`src/rtl/acumulador_pkg.sv`:
```
// Shared constants for the selective accumulator: operation select codes and counter width.
package acumulador_pkg;

  localparam logic [1:0] SEL_DATA2 = 2'b00;
  localparam logic [1:0] SEL_SUMA  = 2'b01;
  localparam logic [1:0] SEL_DATA1 = 2'b10;
  localparam logic [1:0] SEL_ACC   = 2'b11;

  localparam int NB_COUNT = 8;

endpackage

```
`src/rtl/selector_suma.sv`:
```
// Combinational operation unit: picks data2, sum, data1 or base+sum and flags accumulate carry.
module selector_suma
  import acumulador_pkg::*;
#(
  parameter int NB_DATA = 3,
  parameter int NB_ACC  = 6,
  parameter bit SAT_EN  = 1'b0
) (
  input  logic [NB_DATA-1:0] i_data1,
  input  logic [NB_DATA-1:0] i_data2,
  input  logic [1:0]         i_sel,
  input  logic [NB_ACC-1:0]  i_base,
  output logic [NB_ACC-1:0]  o_res,
  output logic               o_ovf
);

  logic [NB_ACC-1:0] data1Ext;
  logic [NB_ACC-1:0] data2Ext;
  logic [NB_ACC-1:0] sum;
  logic [NB_ACC:0]   accWide;

  assign data1Ext = {{(NB_ACC-NB_DATA){1'b0}}, i_data1};
  assign data2Ext = {{(NB_ACC-NB_DATA){1'b0}}, i_data2};
  // NB_ACC is at least one bit wider than the operands, so this sum cannot carry out.
  assign sum      = data1Ext + data2Ext;
  assign accWide  = {1'b0, i_base} + {1'b0, sum};

  always_comb begin
    o_res = sum;
    o_ovf = 1'b0;
    case (i_sel)
      SEL_DATA2: o_res = data2Ext;
      SEL_SUMA:  o_res = sum;
      SEL_DATA1: o_res = data1Ext;
      default: begin
        o_ovf = accWide[NB_ACC];
        if (SAT_EN && accWide[NB_ACC]) o_res = {NB_ACC{1'b1}};
        else                           o_res = accWide[NB_ACC-1:0];
      end
    endcase
  end

endmodule

```
`src/rtl/acumulador_selectivo.sv`:
```
// Registered selective accumulator with valid/ready on both sides, sticky overflow and accept counter.
// Define ACUMULADOR_SAT_EN to saturate the accumulator on overflow instead of wrapping.
module acumulador_selectivo
  import acumulador_pkg::*;
#(
  parameter int NB_DATA = 3,
  parameter int NB_ACC  = 6
) (
  input  logic                i_clk,
  input  logic                i_rst,
  input  logic [NB_DATA-1:0]  i_data1,
  input  logic [NB_DATA-1:0]  i_data2,
  input  logic [1:0]          i_sel,
  input  logic                i_clr,
  input  logic                i_valid,
  output logic                o_ready,
  output logic [NB_ACC-1:0]   o_suma,
  output logic                o_valid,
  input  logic                i_ready,
  output logic                o_ovf,
  output logic [NB_COUNT-1:0] o_count
);

`ifdef ACUMULADOR_SAT_EN
  localparam bit SatEn = 1'b1;
`else
  localparam bit SatEn = 1'b0;
`endif

  logic [NB_ACC-1:0]   suma_q, suma_d;
  logic [NB_ACC-1:0]   acc_q, acc_d;
  logic                valid_q, valid_d;
  logic                ovf_q, ovf_d;
  logic [NB_COUNT-1:0] count_q, count_d;

  logic              accept;
  logic              handoff;
  logic [NB_ACC-1:0] base;
  logic [NB_ACC-1:0] res;
  logic              resOvf;

  assign o_ready = !valid_q || i_ready;
  assign accept  = i_valid && o_ready;
  assign handoff = valid_q && i_ready;
  assign base    = i_clr ? '0 : acc_q;

  selector_suma #(
    .NB_DATA(NB_DATA),
    .NB_ACC (NB_ACC),
    .SAT_EN (SatEn)
  ) u_selector (
    .i_data1(i_data1),
    .i_data2(i_data2),
    .i_sel  (i_sel),
    .i_base (base),
    .o_res  (res),
    .o_ovf  (resOvf)
  );

  // A clear restarts the sticky flag from this transaction's own overflow.
  always_comb begin
    suma_d  = suma_q;
    acc_d   = acc_q;
    valid_d = valid_q;
    ovf_d   = ovf_q;
    count_d = count_q;
    if (accept) begin
      suma_d  = res;
      valid_d = 1'b1;
      acc_d   = (i_sel == SEL_ACC) ? res : base;
      ovf_d   = i_clr ? resOvf : (ovf_q | resOvf);
      count_d = count_q + NB_COUNT'(1);
    end else if (handoff) begin
      valid_d = 1'b0;
    end
  end

  always_ff @(posedge i_clk or posedge i_rst) begin
    if (i_rst) begin
      suma_q  <= '0;
      acc_q   <= '0;
      valid_q <= 1'b0;
      ovf_q   <= 1'b0;
      count_q <= '0;
    end else begin
      suma_q  <= suma_d;
      acc_q   <= acc_d;
      valid_q <= valid_d;
      ovf_q   <= ovf_d;
      count_q <= count_d;
    end
  end

  assign o_suma  = suma_q;
  assign o_valid = valid_q;
  assign o_ovf   = ovf_q;
  assign o_count = count_q;

endmodule

```
`config.mk`:
```
export PLATFORM = ihp-sg13g2
export DESIGN_NAME = acumulador_selectivo
export DESIGN_NICKNAME = d
export VERILOG_FILES = /design/src/rtl/acumulador_pkg.sv /design/src/rtl/selector_suma.sv /design/src/rtl/acumulador_selectivo.sv
export SDC_FILE = /design/constraint.sdc
export NUM_CORES = 1
export LEC_CHECK = 0
export BUFFER_PORTS_ARGS = -buffer_cell sg13g2_buf_2
export CELL_PAD_IN_SITES_DETAIL_PLACEMENT = 2
export CELL_PAD_IN_SITES_GLOBAL_PLACEMENT = 2
export CORE_UTILIZATION = 37
export CTS_CLUSTER_SIZE = 4
export DETAILED_ROUTE_END_ITERATION = 12
export PLACE_DENSITY_LB_ADDON = 0.05
export SYNTH_ARGS = -nofsm -noshare
export SYNTH_HDL_FRONTEND = slang
export SYNTH_HIERARCHICAL = 1
export SYNTH_SLANG_ARGS = --single-unit
```
`constraint.sdc`:
```
create_clock -name i_clk -period 1.8 [get_ports i_clk]
set_input_delay 0.36 -clock i_clk [delete_from_list [all_inputs] [get_ports i_clk]]
set_output_delay 0.36 -clock i_clk [all_outputs]
set_load 0.03 [all_outputs]
```
==> impl_metrics.yaml, run 1 <==
global_routing:
  grt.total_usage_pct: 5.52
  grt.overflow.total: 0
  grt_pass1_wl_mm: 9.06
  grt_antenna_before_repair: 0
  grt_pass1_vias: 1407
  grt_max_degree: 9
synth:
  syn_nets: 180
  ys_seq_area_share_pct: 40.2
  synth_comb_area_leader: "simple AND/OR/NAND/NOR gates"
  yosysWarnings: 4
  yosys.area_share.simple_pct: 21.6
  syn_area_mm2: 0.00268
  synth_mux_area_share_pct: 7.44
  ys_seq_elements: 22
  yosys.area.top_type: "dfrbpq_1"
  synth_compound_area_share_pct: 11.8
  synth.distinct_cells: 32
  synthCells: 167
  syn_area_per_cell_um2: 16.1
  synth_area_leaders: "dfrbpq_1 (40%), mux2_1 (7.4%), xnor2_1 (6.0%)"
  synth_xor_area_share_pct: 8.11
  synth_top_area_share_pct: 40.2
setup_path:
  worst_setup_path_end_kind: "flop"
  startpoint_type: "input port"
  worstSetupPathType: "in2reg"
  arrival_ns: 1.73
  crit_fanout: 4
  crit_required_ns: 1.86
routing:
  first_pass_iters: 4
  drtIter0Drc: 29
  wl_per_cell_um: 27.1
  wl_metal3_mm: 2.37
  drc: 0
  wl_metal2_mm: 3.09
  vias: 1303
  via_per_inst: 6.33
  wl_mm: 5.59
  drtAntennaViolNets: 0
  wl_metal4_um: 138
power_and_ir_drop:
  leakagePower_uw: 0.261
  power.density_mw_per_mm2: 489
  ir_drop_mv: 2.44
  finalPower_uw: 1430
final_layout:
  antenna_cells: 0
  area_growth_syn_to_layout_pct: 9.06
  final_util_pct: 41.7
  fin_nets: 219
  drive_gt1_share_pct: 21.8
  stdcell_count: 206
  layout_common_cells: "buf_2 (30), dfrbpq_1 (22), o21ai_1 (16)"
  final_common_cell: "buf_2"
clocking:
  cts_max_path_buffers: 2
  clock_latency_ns: 0.19
  cts_buffers: 5
  clock-sinks: 22
  holdBufCountCts: 0
  cts_max_level: 2
  postCtsSetupBuffers: 0
  path_clk_slew_ns: 0.05
  cts-root-buf: "buf_4"
  cts_tree: "done"
floorplan:
  fp.dieH_um: 120
  row_count: 22
  io_pins: 30
  dieArea_mm2: 0.0144
  fp.coreArea_mm2: 0.00703
  die_w_um: 120
  start_util_pct: 38.2
  tapcell.inserted: 0
sta:
  slew_violations: 0
  drv_fanout: 0
  fin_crit_ns: 1.66
  finalCritPeriodShare_pct: 92.4
  rsz0062_at_grt: "false"
  skew_ns: 0.00747
  timing.fmax_ghz: 0.601
  worst_pin_slew_ns: 0.446
  final.setup.worst_slack_ns: 0.137
  hold_violations: 0
  finalSetupTns_ns: 0
  slew_headroom_pct: 82.2
  finalSetupViolCount: 0
job:
  maxCapViolations: 0
placed_design:
  globalplace.congestion: 0.465
  hpwl_mm: 4.48
  dp_slack_ns: -0.0602
  port_buffers: 29
  dp_cells: 199
min_path:
  hold_class: "reg2reg"
status:
  status: "completed"
[layout make-up]
| cell class | count | area (µm²) |
|---|---|---|
| Clock inverter | 2 | 10.9 |
| Multi-Input combinational cell | 120 | 1320 |
| Sequential cell | 22 | 1080 |
| Clock buffer | 5 | 72.6 |
| Fill cell | 492 | 4100 |
| Timing Repair Buffer | 41 | 352 |
| Inverter | 16 | 96.2 |
[timing repair]
| action | 4_1_cts | 5_1_grt |
|---|---|---|
| setup endpoints to repair | 0 | 2 |
| endpoints found under the hold margin | 0 | 0 |
| gates resized for setup | 0 | 1 |
[Yosys cell counts]
cell and n:
or2_2 1, and2_2 1, nor2_1 13, a21o_2 1, nand2_2 1, o21ai_1 16
inv_1 13, and3_1 5, a21oi_2 1, xnor2_1 11, nor3_1 7, dfrbpq_1 22
and2_1 3, a21o_1 2, nand4_1 11, buf_1 2, nand2_1 12, nand2b_1 1
nor2b_2 1, a21oi_1 6, inv_2 2, buf_4 3, xor2_1 4, buf_16 2
mux2_1 11, nand3_1 4, a221oi_1 2, inv_4 1, nor4_1 2, buf_8 2
or3_1 1, a22oi_1 3
[logic make-up after synthesis]
logic type | count (synthesis)
flip-flops | 22
XOR/XNOR | 15
AO/OA/AOI/OAI | 31
buffers and inverters | 25
multiplexers | 11
AND/OR/NAND/NOR | 63
[sequential cells by signal, summed over array words and instances, names as in the netlist]
register	cells
acc_q	6
o_valid	1
o_suma	6
o_count	8
o_ovf	1
[worst max-delay path: stages]
cell and delay, ns:
buf_2 0.08, nor2_1 0.17, o21ai_1 0.08, o21ai_1 0.19
nand4_1 0.20, o21ai_1 0.12, mux2_1 0.21, mux2_1 0.16
nand4_1 0.10, o21ai_1 0.06
[metrics by stage]
step | hold slack (ns) | area [µm²]
after global routing | 0.296 | 2930
final | 0.283 | 2930
after detailed placement | 0.274 | 2840
after floorplan | 0.280 | 2680
after global placement | 0.269 | 2840
after CTS | 0.291 | 2920
[worst paths after layout]
path / startpoint / to / slack [ns] / cells after the start
worst max-delay path: i_clr / acc_q[3]$_DFFE_PP0P_ / 0.14 / 10
worst min-delay path: o_count[7]$_DFFE_PP0P_ / o_count[7]$_DFFE_PP0P_ / 0.28 / 1
worst max register to register: acc_q[1]$_DFFE_PP0P_ / acc_q[3]$_DFFE_PP0P_ / 0.17 / 10
worst min register to register: o_count[7]$_DFFE_PP0P_ / o_count[7]$_DFFE_PP0P_ / 0.28 / 1
max in group asynchronous: i_rst / o_suma[0]$_DFFE_PP0P_ / 0.97 / 3
min in group asynchronous: i_rst / o_count[0]$_DFFE_PP0P_ / 0.54 / 2
[where the power goes]
| part | switching [µW] | internal, µW |
|---|---|---|
| sequential | 57.8 | 793 |
| combinational | 221 | 141 |
| clock | 112 | 106 |
[routing by layer]
layer	up-vias	global-route usage (%)	share of wire (%)
Metal5	-	0	0
Metal4	0	0	2.5
Metal3	25	8.43	42
Metal2	604	14.4	55
Metal1	674	-	-
Power figures use the tool's default switching activity.
==> run 2: changes to the inputs <==
--- a/config.mk
+++ b/config.mk
@@ -8,6 +8,7 @@
 export BUFFER_PORTS_ARGS = -buffer_cell sg13g2_buf_2
 export CELL_PAD_IN_SITES_DETAIL_PLACEMENT = 2
 export CELL_PAD_IN_SITES_GLOBAL_PLACEMENT = 2
+export CORE_MARGIN = 22
 export CORE_UTILIZATION = 37
 export CTS_CLUSTER_SIZE = 4
 export DETAILED_ROUTE_END_ITERATION = 12
==> run 2 against run 1 <==
Critical path depth unchanged. Clock-buffer cell count unchanged. Sequential power about the same. Power down 0.35%. Clock skew down 0.0052 ns. Combinational power about the same. Largest power group unchanged. Highest routed layer unchanged.
==> impl_metrics.yaml, run 2 (synthesized netlist as in run 1, its figures left out) <==
status:
  status: "completed"
floorplan:
  tapcell.inserted: 0
  io_pins: 30
  fp.coreArea_mm2: 0.00707
  row_count: 22
  fp.dieH_um: 129
  die_w_um: 129
  dieArea_mm2: 0.0167
  start_util_pct: 38.0
placed_design:
  hpwl_mm: 4.62
  dpl_cell_area_mm2: 0.00283
  globalplace.congestion: 0.472
  port_buffers: 29
  dp_slack_ns: 0.0126
setup_path:
  startpoint_type: "input port"
  worst_setup_path_end_kind: "flop"
  crit_required_ns: 1.86
  arrival_ns: 1.64
  r2r_start: "acc_q[0]$_DFFE_PP0P_"
  reg2reg_depth: 10
  crit_fanout: 4
  cp_cell_sequence: "buf_2 > nor2_1 > o21ai_1 > a22oi_1 > nand4_1 > a221oi_1 > nor3_1 > nor3_1 > nand4_1 > o21ai_1"
  r2r_slack_ns: 0.23
  cpPeakStageDelay_ns: 0.20
  cp_slowest_cell: "nand4_1"
  worstSetupPathType: "in2reg"
  rr_endpoint: "acc_q[4]$_DFFE_PP0P_"
final_layout:
  final_common_cell: "buf_2"
  largest_reg_flops: 8
  layout_common_cells: "buf_2 (31), dfrbpq_1 (22), o21ai_1 (16)"
  final_area_mm2: 0.00292
  area_growth_syn_to_layout_pct: 8.72
  num-fill-cells: 497
  drive_gt1_share_pct: 22.0
  fin_nets: 218
  antenna_cells: 0
routing:
  drtIter0Drc: 45
  drtAntennaViolNets: 0
  first_pass_iters: 4
  wl_per_cell_um: 27.6
  wl_mm: 5.65
  via_per_inst: 6.01
  vias: 1232
  drc: 0
global_routing:
  grt_pass1_vias: 1354
  grt_max_degree: 9
  grt.overflow.total: 0
  grt.total_usage_pct: 4.84
  grt_pass1_wl_mm: 8.91
  grt_antenna_before_repair: 0
min_path:
  min_path_cells: 1
  hold_class: "reg2reg"
  worstHoldStart: "o_count[7]$_DFFE_PP0P_"
  min_to: "o_count[7]$_DFFE_PP0P_"
clocking:
  cts_tree: "done"
  clock_latency_ns: 0.19
  clock-sinks: 22
  cts_max_path_buffers: 2
  postCtsSetupBuffers: 0
  cts-root-buf: "buf_4"
  cts_buffers: 5
  path_clk_slew_ns: 0.05
  cts_max_level: 2
sta:
  finalSetupTns_ns: 0
  timing.fmax_ghz: 0.632
  hold_violations: 0
  fin_crit_ns: 1.58
  skew_ns: 0.00228
  slew_violations: 0
  final.setup.worst_slack_ns: 0.217
  worst_pin_slew_ns: 0.414
  finalSetupViolCount: 0
  slew_headroom_pct: 83.5
  drv_fanout: 0
  rsz0062_at_grt: "false"
  finalCritPeriodShare_pct: 88.0
power_and_ir_drop:
  ir_drop_mv: 2.61
  power.density_mw_per_mm2: 489
  leakagePower_uw: 0.264
job:
  maxCapViolations: 0
[run 2: worst max path at each step]
stage,from,endpoint,cells past startpoint
global route,acc_q[0]$_DFFE_PP0P_,acc_q[4]$_DFFE_PP0P_,10
CTS,i_clr,acc_q[4]$_DFFE_PP0P_,10
floorplan,i_clr,acc_q[3]$_DFFE_PP0P_,9
detailed placement,i_clr,acc_q[4]$_DFFE_PP0P_,10
global placement,i_clr,acc_q[3]$_DFFE_PP0P_,10
finish,i_clr,acc_q[4]$_DFFE_PP0P_,10
[run 2: critical path: cells and delay by family]
kind / cells / cell delay, ns
simple gates: 5 / 0.69
compound gates: 4 / 0.52
buf+inv: 1 / 0.08
[run 2: what timing repair did]
item	in CTS	in global routing
resized for setup	0	0
endpoints found under the hold margin	0	0
hold buffers	0	0
setup endpoints to repair	0	1
[run 2: per-layer routing]
| metal | up-vias | routed length [µm] | track usage [%] | part of all wire (%) |
|---|---|---|---|---|
| Metal5 | - | 0 | 0 | 0 |
| Metal3 | 10 | 2420 | 7.45 | 43 |
| Metal2 | 553 | 3150 | 12.6 | 56 |
| Metal1 | 669 | - | - | - |
| Metal4 | 0 | 79 | 0 | 1.4 |
[run 2: report_power, final]
part           switching (µW)  internal (µW)  total, µW
logic                     219            141        360
registers                55.5            792        848
clock network             112            106        218
total                     386           1040       1430
[run 2: final cells by class]
cell class / count / area, µm² / area share, %
clock buffer: 5 / 72.6 / 2.49
clock inverter: 2 / 10.9 / 0.373
inverter: 16 / 96.2 / 3.30
multi-input combinational: 120 / 1310 / 45.0
sequential: 22 / 1080 / 36.9
timing repair buffer: 40 / 347 / 11.9
[run 2: metrics by stage]
| step | power, µW | instances | hold WS (ns) | utilization, % |
|---|---|---|---|---|
| after floorplan | 1100 | 167 | 0.280 | - |
| after global placement | 1210 | 198 | 0.266 | 40.1 |
| after detailed placement | 1230 | 198 | 0.267 | 40.1 |
| after CTS | 1440 | 205 | 0.285 | 41.3 |
| after global routing | 1490 | 205 | 0.307 | 41.3 |
| final | 1430 | 205 | 0.280 | 41.3 |
